`src/rtl/aquarium_scan_sequencer.sv`:
```
// aquarium_scan_sequencer: steps the display-mux select through the counter and tank-register slots,
// range-checks each register while shown and holds the mux in error mode until a fault is acknowledged.
module aquarium_scan_sequencer #(
    parameter int         DWELL     = 4,
    parameter logic [7:0] CLEAN_MIN = 8'd32,
    parameter logic [7:0] TEMP_MIN  = 8'd20,
    parameter logic [7:0] TEMP_MAX  = 8'd30,
    parameter logic [7:0] FOOD_MIN  = 8'd16,
    parameter logic [7:0] SALT_MIN  = 8'd30,
    parameter logic [7:0] SALT_MAX  = 8'd40
) (
    input  logic       CLK,
    input  logic       reset,
    input  logic       enable,
    input  logic       ack,
    input  logic [7:0] Q_tank_cleanliness,
    input  logic [7:0] Q_tank_temperature,
    input  logic [7:0] Q_tank_food_storage,
    input  logic [7:0] Q_tank_saltiness,
    output logic [4:0] select,
    output logic [7:0] counter,
    output logic [3:0] fault_flags,
    output logic       error,
    output logic       scan_done
);
    localparam logic [2:0] S_IDLE  = 3'd0;
    localparam logic [2:0] S_COUNT = 3'd1;
    localparam logic [2:0] S_CLEAN = 3'd2;
    localparam logic [2:0] S_TEMP  = 3'd3;
    localparam logic [2:0] S_FOOD  = 3'd4;
    localparam logic [2:0] S_SALT  = 3'd5;
    localparam logic [2:0] S_ERROR = 3'd6;
    localparam logic [7:0] LAST    = 8'(DWELL - 1);

    logic [2:0] r_state;
    logic [7:0] r_dwell;
    logic [2:0] w_next;
    logic       w_last;
    logic       w_salt_exit;
    logic [3:0] w_check;
    logic [3:0] w_flags;
    logic [4:0] w_sel;

    always_comb begin
        w_last      = r_dwell == LAST;
        w_salt_exit = r_state == S_SALT && w_last;
        // each check only counts on the final dwell cycle of its own slot
        w_check     = {4{w_last}} & {
            r_state == S_SALT  && (Q_tank_saltiness < SALT_MIN || Q_tank_saltiness > SALT_MAX),
            r_state == S_FOOD  && Q_tank_food_storage < FOOD_MIN,
            r_state == S_TEMP  && (Q_tank_temperature < TEMP_MIN || Q_tank_temperature > TEMP_MAX),
            r_state == S_CLEAN && Q_tank_cleanliness < CLEAN_MIN};
        w_flags     = fault_flags | w_check;
        w_next      = r_state == S_IDLE  ? (enable ? S_COUNT : S_IDLE) :
                      r_state == S_ERROR ? (ack ? S_COUNT : S_ERROR) :
                      !w_last            ? r_state :
                      r_state == S_SALT  ? (|w_flags ? S_ERROR : enable ? S_COUNT : S_IDLE) :
                      r_state + 3'd1;
        w_sel       = w_next == S_COUNT ? 5'b00001 :
                      w_next == S_CLEAN ? 5'b00010 :
                      w_next == S_TEMP  ? 5'b00100 :
                      w_next == S_FOOD  ? 5'b01000 :
                      w_next == S_SALT  ? 5'b10000 :
                      w_next == S_ERROR ? 5'b11111 : 5'b00000;
    end

    always_ff @(posedge CLK) begin
        if (!reset) begin
            r_state     <= S_IDLE;
            r_dwell     <= '0;
            select      <= '0;
            counter     <= '0;
            fault_flags <= '0;
            error       <= 1'b0;
            scan_done   <= 1'b0;
        end else begin
            r_state     <= w_next;
            r_dwell     <= (w_next != r_state || w_next == S_IDLE || w_next == S_ERROR) ? '0 : r_dwell + 8'd1;
            select      <= w_sel;
            counter     <= counter + {7'd0, w_salt_exit};
            fault_flags <= (w_next == S_COUNT && r_state != S_COUNT) ? '0 : w_flags;
            error       <= w_next == S_ERROR;
            scan_done   <= w_salt_exit;
        end
    end
endmodule

```
`config.mk`:
```
export PLATFORM = ihp-sg13g2
export DESIGN_NAME = aquarium_scan_sequencer
export DESIGN_NICKNAME = d
export VERILOG_FILES = /design/src/rtl/aquarium_scan_sequencer.sv
export SDC_FILE = /design/constraint.sdc
export NUM_CORES = 1
export LEC_CHECK = 0
export ABC_AREA = 1
export BUFFER_PORTS_ARGS = -buffer_cell sg13g2_buf_2
export CAP_MARGIN = 20
export CORE_MARGIN = 22
export CORE_UTILIZATION = 50
export CTS_CLUSTER_SIZE = 5
export DETAILED_ROUTE_END_ITERATION = 6
export PLACE_DENSITY = 0.76
export SLEW_MARGIN = 20
export SYNTH_ARGS = -nofsm -noshare
export SYNTH_HDL_FRONTEND = slang
export SYNTH_SLANG_ARGS = --single-unit
```
`constraint.sdc`:
```
create_clock -name CLK -period 4.5 [get_ports CLK]
set_clock_uncertainty 0.15 [all_clocks]
set_input_delay 1.125 -clock CLK [delete_from_list [all_inputs] [get_ports CLK]]
set_output_delay 1.125 -clock CLK [all_outputs]
set_load 0.005 [all_outputs]
```
* After elaboration in Yosys (flattened, before gate mapping) *
Cells that the tools add are included.
W data, S select, Z words.

storage, ports and cells
  bits in read-only memories = 0
  word-level logic and storage cells = 69
  RAM bits = 0
  flip-flop bits (word level) = 30
  memories kept = 0
  output and inout bits = 19
  bits of input ports = 36
  latch bits = 0

cells by class
  div/mod/pow operators = 0
  reductions and logical operators = 19
  bitwise gates (word level) = 3
  muxes and demuxes = 13
  shift-type cells = 0
  multipliers = 0
  add/subtract/negate cells = 3
  $lt $le $gt $ge = 6
  equality and inequality tests = 14

operators with widths
  kind                   number
  $lt A8 B5 Y1 const B   3
  $mux W3                7
  $eq A3 B3 Y1 const B   6
  $eq A3 B2 Y1 const B   4
  $mux W5                2
  $add A8 B1 Y8          1
  $add A8 B1 Y8 const B  1
  $eq A8 B2 Y1 const B   1
  $gt A8 B5 Y1 const B   1
  $gt A8 B6 Y1 const B   1
  $lt A8 B6 Y1 const B   1
  $reduce_or A4 Y1       2
  $logic_and A1 B1 Y1    6
  $logic_not A3 Y1       2
  $reduce_or A2 Y1       3
  $reduce_or A5 Y1       1
  $and A4 B4 Y4          1
  $logic_or A1 B1 Y1     4
  $mux W4                1
  $or A4 B4 Y4           1
  $add A3 B1 Y3 const B  1
  $eq A3 B1 Y1 const B   1
  $ne A3 B1 Y1 const B   1
  $ne A3 B3 Y1           1
  other kinds (4)        5

* Longest topological paths before layout *
Gate-level depths: netlist of the first run.

  word-level depth = 18
  mapped depth = 20
  depth with buffers taken out = 20

* Worst setup path after synthesis of the first run *
Ideal clock, no wire load.

  path kind = input to register
  start point = input port Q_tank_temperature[5]
  end point = register r_dwell[1]
  buffers on the path = 0
  setup slack = 2.109 ns
  arrival = 2.112 ns
  stages = 15
  data required time = 4.221 ns
  setup time = 0.129 ns
  cell sequence = nand2b_1 -> nor2_1 -> nand2_1 -> nand2_1 -> nand2b_1 -> nor2_1 -> nand2_2 -> nand2_2 -> nand2_1 -> nand2_2 -> nand2_2 -> inv_1 -> nand2_1 -> a21oi_2 -> nor3_2

between the ends
  cells in the longest elaborated chain, start to end = 15
  elaborated cells on any way between the ends = 18
  those cells by class = order compare (2); eq/ne (2); mux (5); bitwise (2); reduce/logical (7)

ends and longest elaborated chain
  element                                                  line  source
  start, declared                                          17    input logic [7:0] Q_tank_temperature,
  $lt A8 B5 Y1 / $gt A8 B5 Y1 (equally long branches)      51    r_state == S_TEMP && (Q_tank_temperature < TEMP_MIN || Q_tank_temperature > TEMP_MAX),
  $logic_or A1 B1 Y1 (*)                                   51
  $logic_and A1 B1 Y1 (*)                                  51
  $and A4 B4 Y4 (*)                                        48    w_check = {4{w_last}} & {
  $or A4 B4 Y4 (*)                                         53    w_flags = fault_flags | w_check;
  $reduce_or A4 Y1 (*)                                     57    r_state == S_SALT ? (|w_flags ? S_ERROR : enable ? S_COUNT : S_IDLE) :
  $mux W3 (*) (2 in series)                                57
  $mux W3 (*)                                              56    !w_last ? r_state :
  $mux W3 (*)                                              55    r_state == S_ERROR ? (ack ? S_COUNT : S_ERROR) :
  $mux W3 (*)                                              54    w_next = r_state == S_IDLE ? (enable ? S_COUNT : S_IDLE) :
  $ne A3 B3 Y1 / $logic_not A3 Y1 (equally long branches)  78    r_dwell <= (w_next != r_state || w_next == S_IDLE || w_next == S_ERROR) ? '0 : r_dwell + 8'd1;
  $logic_or A1 B1 Y1                                       78
  $logic_or A1 B1 Y1 (*)                                   78
  $reduce_or A2 Y1 (no line) (*)                           -
  end signal, assigned                                     78
  end, declared                                            36    logic [7:0] r_dwell;

Mark *: on every way between the ends. The rest lies on a longest branch, timed or not.
A chain may end at the register's enable or synchronous reset.

* Worst setup path after layout of the first run *
  start point = input port Q_tank_temperature[2]
  end point = register r_dwell[7]

Same word-level chain as after synthesis.

==> flow_summary_export.csv, run 1 <==
group,metric,value,unit
timing,layout_setup_ws,1.81,ns
detailed_routing,drc,0,
timing,relSlewSlack,0.786,
layout,fillers,316,
logic_synthesis,yosysWarnings,1,
detailed_routing,wirelength,5220,um
clocking,cts_tree,"done",
timing,maxSlewViolCount,0,
global_route,grt_pass1_wl,8370,um
timing,setup_violations,0,
pwr,power.leakage,147,nW
clocking,cts_max_level,3,
critical_path,cp-startpoint,"Q_tank_temperature[2]",
layout,fin_nets,327,
clocking,cts_root_buffer,"buf_4",
layout,syn_to_final_growth,24.8,%
floorplanning,die_w,122,um
timing,tns,0,ns
timing,hold_viol,0,
clocking,clk_latency,0.22,ns
floorplanning,pin_count,55,
floorplanning,die_y,122,um
run,maxCapViolCount,0,
placed_design,port_buffers,45,
layout,drive_above_1_share,0.326,
logic_synthesis,synth_cells,206,
clocking,ctsResizeCount,0,
timing,max_clock_freq,372,MHz
placed_design,gp_congestion,0.458,
critical_path,rr_worst_depth,15,
logic_synthesis,syn_area,0.00304,sq mm
layout,final_area,0.00379,sq mm
hold_path,worst_hold_startpoint,"r_dwell[0]$_SDFF_PP0_",
logic_synthesis,synthTopCellsByArea,"dfrbpq_1 48%, nor2_1 9.3%, nand2_1 6.9%, nand2_2 6.1%, nor3_1 5.4%",
logic_synthesis,ys_ff_latch,30,
detailed_routing,post_drt_wl_per_cell,17.9,um
hold_path,whs_path_depth,1,
detailed_routing,route.metal3.wl,2070,um
critical_path,path_max_fanout,8,
clocking,cts_sinks,30,
global_route,grt_max_degree,9,
detailed_routing,firstDrtPassIters,4,
logic_synthesis,yosysTopAreaCell,"dfrbpq_1",
global_route,antenna_found_initial,0,
timing,drv_fanout,0,
logic_synthesis,yosys_most_used_dff,"dfrbpq_1",
floorplanning,core,0.00588,sq mm
floorplanning,dieArea,0.0149,sq mm
detailed_routing,drtIter0Drc,58,
global_route,grt_util_all_layers,0.0537,
critical_path,path_class,"in2reg",
timing,holdWs,0.162,ns
logic_synthesis,synth_top_area_share,0.484,
layout,diodes,0,
timing,worst_pin_slew,0.536,ns
critical_path,cp-start-kind,"input pin",
clocking,clock_path_buffers,2,
clocking,cts_hold_buf,0,
clocking,numCtsBuffers,9,
floorplanning,rows,20,
timing,rsz0062_at_grt,"no",
layout,final_common_cell,"buf_2",
clocking,clkSlewWorstSetupHoldPaths,0.04,ns
placed_design,place_area,0.00365,sq mm
global_route,grt.overflow.total,0,
global_route,grt_pass1_vias,1443,
detailed_routing,wl_metal2,3090,um
status,status,"completed",
detailed_routing,detail-route-antenna-nets,0,
floorplanning,tap_cells,0,
layout,final_cell_mix,"45 x buf_2, 39 x nor2_1, 30 x dfrbpq_1, 30 x tiehi, 29 x nand2_1",
logic_synthesis,ys_seq_area_frac,0.484,
timing,fin_crit,2.69,ns
detailed_routing,via_per_inst,4.71,
logic_synthesis,synth.distinct_cells,23,
critical_path,r2r_start,"r_state[1]$_SDFF_PN0_",
hold_path,hold_class,"reg2reg",
placed_design,pre_cts_ws,1.59,ns
placed_design,dp_hpwl,4250,um
clocking,cts_setup_buffers,0,
detailed_routing,num_vias,1372,
pwr,powerDensity,140,mW/mm^2
critical_path,worstSetupEndpointType,"flip-flop",
critical_path,arrival,2.61,ns
critical_path,cp.required,4.42,ns
timing,layout_worst_path_cycle_share,0.598,
floorplanning,initial_core_util,0.517,
pwr,ir_drop,0.00135,V
logic_synthesis,synth.avg_cell_area,14.8,sq um
detailed_routing,route.metal4.wl,58,um
layer usage:
layer,global-route usage,part of all wire
Metal2,0.146,0.59
Metal3,0.0779,0.40
Metal4,0,0.011
Metal5,0,0
cells by family (layout without fill, tap and decap cells):
logic type      after synthesis  count (layout)  share of synthesized area
compound gates               14              14                     0.0472
flops                        30              30                      0.484
other cells                   1              30                    0.00239
xor+xnor                      7               7                     0.0334
simple gates                129             129                      0.379
buf+inv                      25              81                     0.0549
synthesized netlist by cell type (3+ instances only):
cell type	count
a21oi_1	10
a21oi_2	3
dfrbpq_1	30
inv_1	14
inv_2	8
nand2_1	29
nand2_2	17
nand2b_1	4
nand3_1	6
nor2_1	39
nor3_1	18
nor3_2	9
xnor2_1	6
power breakdown:
group / switching (mW) / internal (mW)
sequential: 0.00114 / 0.363
clock: 0.0635 / 0.0742
combinational: 0.0178 / 0.0112
metrics by stage:
stage                     total power [mW]  utilization  cells
after floorplan                      0.385            -    235
after global placement               0.396        0.621    280
after detailed placement             0.396        0.621    280
after CTS                            0.536        0.645    291
after global routing                 0.551        0.645    291
final                                0.531        0.645    291
final timing paths:
| path | to | slack (ns) |
|---|---|---|
| setup / recovery | r_dwell[7]$_SDFF_PP0_ | 1.81 |
| hold / removal | r_dwell[0]$_SDFF_PP0_ | 0.16 |
| setup reg to reg | r_dwell[7]$_SDFF_PP0_ | 2.44 |
| hold reg to reg | r_dwell[0]$_SDFF_PP0_ | 0.16 |
sequential cells by signal, summed over array words and instances, names as in the netlist:
signal / count
counter: 8
error: 1
fault_flags: 4
r_dwell: 8
r_state: 3
scan_done: 1
select: 5
worst max-delay path, stage by stage:
cell and delay (ns):
buf_2 0.06, nor2_1 0.03, nor3_1 0.10, nand2_1 0.07, nand2_1 0.05, nand2b_1 0.07, nor2_1 0.12, nand2_2 0.07
nand2_2 0.05, nand2_2 0.05, nand2_2 0.06, nand2_2 0.07, nand3_1 0.10, nand3_1 0.46, nor3_2 0.14
final cells by class:
cell class              instances  area (sq um)  share of cell area
inverters                      23           145              0.0383
tie cells                      30           218              0.0574
flip-flops and latches         30          1470               0.388
multi-input cells             150          1400               0.368
clock buffers                   9           131              0.0344
repair buffers                 47           423               0.111
clock inverters                 2          10.9             0.00287
Power figures use the tool's default switching activity.
==> inputs of run 2 (changes only) <==
==> constraint.sdc (replaced) <==
create_clock -name CLK -period 2.6 [get_ports CLK]
set_clock_uncertainty 0.15 [all_clocks]
set_input_delay 0.65 -clock CLK [delete_from_list [all_inputs] [get_ports CLK]]
set_output_delay 0.65 -clock CLK [all_outputs]
set_load 0.005 [all_outputs]
==> run 2 against run 1 <==
  * Clock power is 72% higher
  * Non-clock buffer count is 1 higher
  * Global-route usage decreased by 0.085 points
  * Wire length up 1.1%
  * Sequential power up 73%
  * Die area did not move
  * Sequential share of layout area shrank 0.074 points
  * Final area increased by 0.19%
  * Combinational power grew 75%
  * Critical path type unchanged
  * Largest power group unchanged
==> flow_summary_export.csv, run 2 (synthesis gave the netlist of run 1 again) <==
group,metric,value,unit
critical_path,crit_top_cell,"nand2_1",
floorplanning,core,0.00588,sq mm
clocking,clkSlewWorstSetupHoldPaths,0.04,ns
timing,maxSlewViolCount,0,
timing,rsz0062_at_grt,"no",
placed_design,dp_hpwl,4310,um
detailed_routing,num_vias,1411,
floorplanning,tap_cells,0,
critical_path,cpLargestDelayFamily,"simple AND/OR/NAND/NOR gates",
layout,final_common_cell,"buf_2",
critical_path,path_class,"in2reg",
placed_design,dp_cells,281,
critical_path,arrival,1.93,ns
global_route,busiest_layer,"Metal2",
placed_design,port_buffers,45,
clocking,cts_sinks,30,
detailed_routing,detail-route-antenna-nets,0,
timing,worst_pin_slew,0.256,ns
detailed_routing,via_per_inst,4.83,
timing,hold_viol,0,
global_route,grt_pass1_wl,8340,um
timing,fin_crit,2.00,ns
pwr,powerDensity,241,mW/mm^2
clocking,numCtsBuffers,9,
detailed_routing,post_drt_wl_per_cell,18.1,um
global_route,antenna_found_initial,0,
critical_path,slowest_stage,"buf_1",
critical_path,path_max_fanout,8,
global_route,grt_pass1_vias,1426,
global_route,grt_util_all_layers,0.0529,
clocking,cts_setup_buffers,0,
timing,tns,0,ns
layout,final_core_util,0.646,
status,status,"completed",
timing,relSlewSlack,0.898,
global_route,metal3_usage,0.0732,
detailed_routing,drc,0,
global_route,grt_max_degree,9,
floorplanning,die_y,122,um
placed_design,gp_congestion,0.458,
placed_design,place_area,0.00366,sq mm
layout,final_cell_mix,"45 x buf_2, 39 x nor2_1, 30 x dfrbpq_1, 30 x tiehi, 29 x nand2_1",
layout,fin_nets,328,
clocking,cts_max_level,3,
clocking,ctsResizeCount,0,
layout,final_area,0.00380,sq mm
critical_path,worstSetupEndpointType,"flip-flop",
global_route,grtUsagemetal4,0,
pwr,power.leakage,147,nW
layout,drive_above_1_share,0.325,
floorplanning,rows,20,
floorplanning,initial_core_util,0.517,
critical_path,cp-start-kind,"input pin",
clocking,cts_hold_buf,0,
global_route,grt_use_metal2,0.148,
floorplanning,pin_count,55,
timing,max_clock_freq,499,MHz
critical_path,cp.required,2.53,ns
critical_path,path_cells,"buf_2 -> nor2_1 -> nor3_1 -> nand2_1 -> nand2_1 -> nand2b_1 -> nor2_1 -> nand3_1 -> nand2_2 -> nand2_1 -> nand2_1 -> nand2_1 -> nand2_1 -> nand3_1 -> buf_1 -> nor3_2",
global_route,grt.overflow.total,0,
clocking,clock_path_buffers,2,
clocking,clk_latency,0.22,ns
hold_path,hold_class,"reg2reg",
floorplanning,die_w,122,um
pwr,ir_drop,0.00320,V
critical_path,critPathBufInv,2,
clocking,cts_tree,"done",
layout,syn_to_final_growth,25.0,%
critical_path,slowest_delay,0.21,ns
clocking,cts_root_buffer,"buf_4",
detailed_routing,drtIter0Drc,71,
detailed_routing,firstDrtPassIters,4,
timing,layout_worst_path_cycle_share,0.770,
floorplanning,dieArea,0.0149,sq mm
timing,drv_fanout,0,
detailed_routing,wirelength,5280,um
layout,top_regs,"counter (8), r_dwell (8), select (5)",
run,maxCapViolCount,0,
timing,setup_violations,0,
layout,diodes,0,
layout,final_cells,292,
## run 2: cell types whose count changed in the layout (fill, tap and decap cells not counted), sizes merged
cell | before | now
buf | 56 | 57
## run 2: report_power, final
part / internal [mW] / switching (mW)
logic: 0.0198 / 0.0309
registers: 0.628 / 0.00200
clock network: 0.128 / 0.108
total: 0.776 / 0.141
## run 2: per-layer routing
metal | share of wire | wire length, um | up-vias
Metal5 | 0 | 0 | -
Metal4 | 0.0070 | 37 | 0
Metal3 | 0.40 | 2110 | 15
Metal2 | 0.59 | 3130 | 582
Metal1 | - | - | 814
## run 2: worst paths after layout
| kind | from | slack, ns | cells past startpoint | end |
|---|---|---|---|---|
| worst min register to register | r_dwell[0]$_SDFF_PP0_ | 0.16 | 1 | r_dwell[0]$_SDFF_PP0_ |
| worst max-delay path | Q_tank_temperature[2] | 0.60 | 16 | r_dwell[4]$_SDFF_PP0_ |
| worst max register to register | r_dwell[0]$_SDFF_PP0_ | 0.72 | 16 | r_dwell[4]$_SDFF_PP0_ |
| worst min-delay path | r_dwell[0]$_SDFF_PP0_ | 0.16 | 1 | r_dwell[0]$_SDFF_PP0_ |
## run 2: stage by stage
stage               power, mW  hold WS [ns]  setup slack (ns)
floorplan               0.666         0.133             0.684
global placement        0.686         0.153             0.412
detailed placement      0.686         0.154             0.379
CTS                     0.923         0.166             0.602
global route            0.946         0.177             0.455
finish                  0.918         0.164             0.597
## run 2: layout make-up
cell class / count / area (sq um)
inverter: 23 / 145
multi-input combinational: 150 / 1400
fill: 307 / 2080
clock inverter: 2 / 10.9
timing repair buffer: 48 / 430
tie: 30 / 218
sequential: 30 / 1470
clock buffer: 9 / 131
==> inputs of run 3 (changes only) <==
--- a/config.mk
+++ b/config.mk
@@ -9,10 +9,10 @@
 export BUFFER_PORTS_ARGS = -buffer_cell sg13g2_buf_2
 export CAP_MARGIN = 20
 export CORE_MARGIN = 22
-export CORE_UTILIZATION = 50
+export CORE_UTILIZATION = 47
 export CTS_CLUSTER_SIZE = 5
 export DETAILED_ROUTE_END_ITERATION = 6
-export PLACE_DENSITY = 0.76
+export PLACE_DENSITY = 0.75
 export SLEW_MARGIN = 20
 export SYNTH_ARGS = -nofsm -noshare
 export SYNTH_HDL_FRONTEND = slang
==> constraint.sdc (replaced) <==
create_clock -name CLK -period 1.8 [get_ports CLK]
set_clock_uncertainty 0.15 [all_clocks]
set_input_delay 0.45 -clock CLK [delete_from_list [all_inputs] [get_ports CLK]]
set_output_delay 0.45 -clock CLK [all_outputs]
set_load 0.005 [all_outputs]
==> run 3 against run 2 <==
  * Power is 46% higher
  * Sequential share of layout area fell by 2.6 points
  * Via count is 9.8% higher
  * Wire length increased by 13%
  * Largest power group unchanged
  * Cell count grew 9.9%
==> flow_summary_export.csv, run 3 (synthesis gave the netlist of run 1 again) <==
group,metric,value,unit
critical_path,cp-start-kind,"input pin",
pwr,total_power,1.34,mW
layout,diodes,0,
placed_design,place_area,0.00380,sq mm
floorplanning,initial_core_util,0.478,
floorplanning,rows,21,
timing,layout_worst_path_cycle_share,0.940,
pwr,powerDensity,327,mW/mm^2
clocking,clkSlewWorstSetupHoldPaths,0.04,ns
timing,relSlewSlack,0.931,
layout,fillers,337,
timing,drv_fanout,0,
critical_path,path_class,"in2reg",
timing,setup_violations,0,
timing,worst_pin_slew,0.173,ns
layout,final_area,0.00411,sq mm
hold_path,hold_class,"reg2reg",
floorplanning,dieArea,0.0155,sq mm
placed_design,dp_hpwl,4690,um
placed_design,port_buffers,45,
hold_path,worst_hold_startpoint,"fault_flags[2]$_SDFF_PP0_",
critical_path,worstReg2RegEnd,"r_dwell[1]$_SDFF_PP0_",
global_route,grt_pass1_vias,1572,
floorplanning,die_w,124,um
global_route,grt.overflow.total,0,
pwr,power.leakage,161,nW
run,maxCapViolCount,0,
detailed_routing,drc,0,
critical_path,cp-startpoint,"Q_tank_saltiness[3]",
placed_design,gp_congestion,0.545,
global_route,grt_max_degree,9,
timing,tns,0,ns
layout,final_cell_mix,"45 x buf_2, 32 x nor2_1, 30 x tiehi, 30 x buf_1, 25 x nand2_1",
layout,fin_nets,357,
detailed_routing,firstDrtPassIters,4,
pwr,ir_drop,0.00222,V
timing,fin_crit,1.69,ns
layout,final_core_util,0.646,
clocking,clk_latency,0.22,ns
clocking,numCtsBuffers,9,
detailed_routing,detail-route-antenna-nets,0,
layout,top_regs,"counter (8), r_dwell (8), select (5)",
timing,maxSlewViolCount,0,
floorplanning,pin_count,55,
detailed_routing,via_per_inst,4.83,
clocking,cts_tree,"done",
clocking,cts_root_buffer,"buf_4",
critical_path,endpoint,"r_dwell[1]$_SDFF_PP0_",
timing,max_clock_freq,591,MHz
placed_design,pre_cts_ws,-0.114,ns
layout,drive_above_1_share,0.361,
detailed_routing,wirelength,5960,um
clocking,cts_sinks,30,
global_route,grt_util_all_layers,0.0550,
critical_path,cp.required,1.74,ns
clocking,clock_path_buffers,2,
detailed_routing,num_vias,1549,
clocking,cts_hold_buf,0,
global_route,grt_pass1_wl,9290,um
detailed_routing,drtIter0Drc,99,
detailed_routing,post_drt_wl_per_cell,18.6,um
critical_path,r2r_start,"r_dwell[1]$_SDFF_PP0_",
critical_path,worstSetupEndpointType,"flip-flop",
placed_design,dp_cells,298,
floorplanning,tap_cells,0,
critical_path,arrival,1.64,ns
layout,final_cells,321,
timing,layout_setup_ws,0.107,ns
layout,final_common_cell,"buf_2",
layout,syn_to_final_growth,35.2,%
floorplanning,die_y,124,um
status,status,"completed",
floorplanning,core,0.00636,sq mm
timing,hold_viol,0,
critical_path,r2r_setup_slack,0.12,ns
clocking,cts_max_level,3,
critical_path,rr_worst_depth,15,
global_route,antenna_found_initial,0,
critical_path,path_max_fanout,8,
timing,holdWs,0.166,ns
run 3: cell count changes in the layout (fill, tap and decap cells not counted), moves of 2 or more:
cell	delta
nand2_2	+4
nor2_1	-7
a21oi_2	+2
buf_1	+27
a21oi_1	-2
nor2_2	+7
nand2_1	-4
dfrbpq_2	+6
buf_8	+2
dfrbpq_1	-6
run 3: how the worst min path moves through the flow:
stage          cells past startpoint                   endpoint
2_1_floorplan                      1      r_dwell[0]$_SDFF_PP0_
3_3_place_gp                       1      r_dwell[0]$_SDFF_PP0_
3_5_place_dp                       1      r_dwell[0]$_SDFF_PP0_
4_1_cts                            1      r_dwell[0]$_SDFF_PP0_
5_1_grt                            2      counter[6]$_SDFF_PN0_
6_report                           2  fault_flags[2]$_SDFF_PP0_
run 3: final cells by class:
class | instances | area [sq um] | share of cell area
inverter | 23 | 149 | 0.0362
clock buffer | 9 | 131 | 0.0318
multi-input combinational | 150 | 1450 | 0.352
clock inverter | 2 | 10.9 | 0.00265
sequential | 30 | 1480 | 0.360
tie | 30 | 218 | 0.0530
timing repair buffer | 77 | 673 | 0.164
run 3: worst max-delay path: stages:
cell     delay, ns
buf_2         0.07
buf_1         0.07
o21ai_1       0.04
nand2_1       0.06
nand2_1       0.04
nand2_1       0.06
a21oi_2       0.10
nand2_2       0.07
nand2_2       0.05
nand2_2       0.05
nand2_2       0.04
nand2_2       0.07
buf_1         0.08
nand3_1       0.05
nand3_1       0.13
buf_8         0.13
nor3_2        0.07
run 3: power breakdown:
group / switching (mW) / internal (mW) / total (mW)
Clock: 0.156 / 0.185 / 0.342
Sequential: 0.00267 / 0.908 / 0.911
Combinational: 0.0506 / 0.0395 / 0.0901
Total: 0.210 / 1.13 / 1.34
run 3: metal layers:
metal / global-route usage / up-vias / wire length [um]
Metal4: 0 / 2 / 155
Metal3: 0.0779 / 28 / 2340
Metal1: - / 872 / -
Metal2: 0.152 / 647 / 3450
Metal5: 0 / - / 6
run 3: timing repair:
item                                    4_1_cts  5_1_grt
gates resized for setup                       0       21
endpoints found under the setup margin        0       19
setup buffers                                 0       12
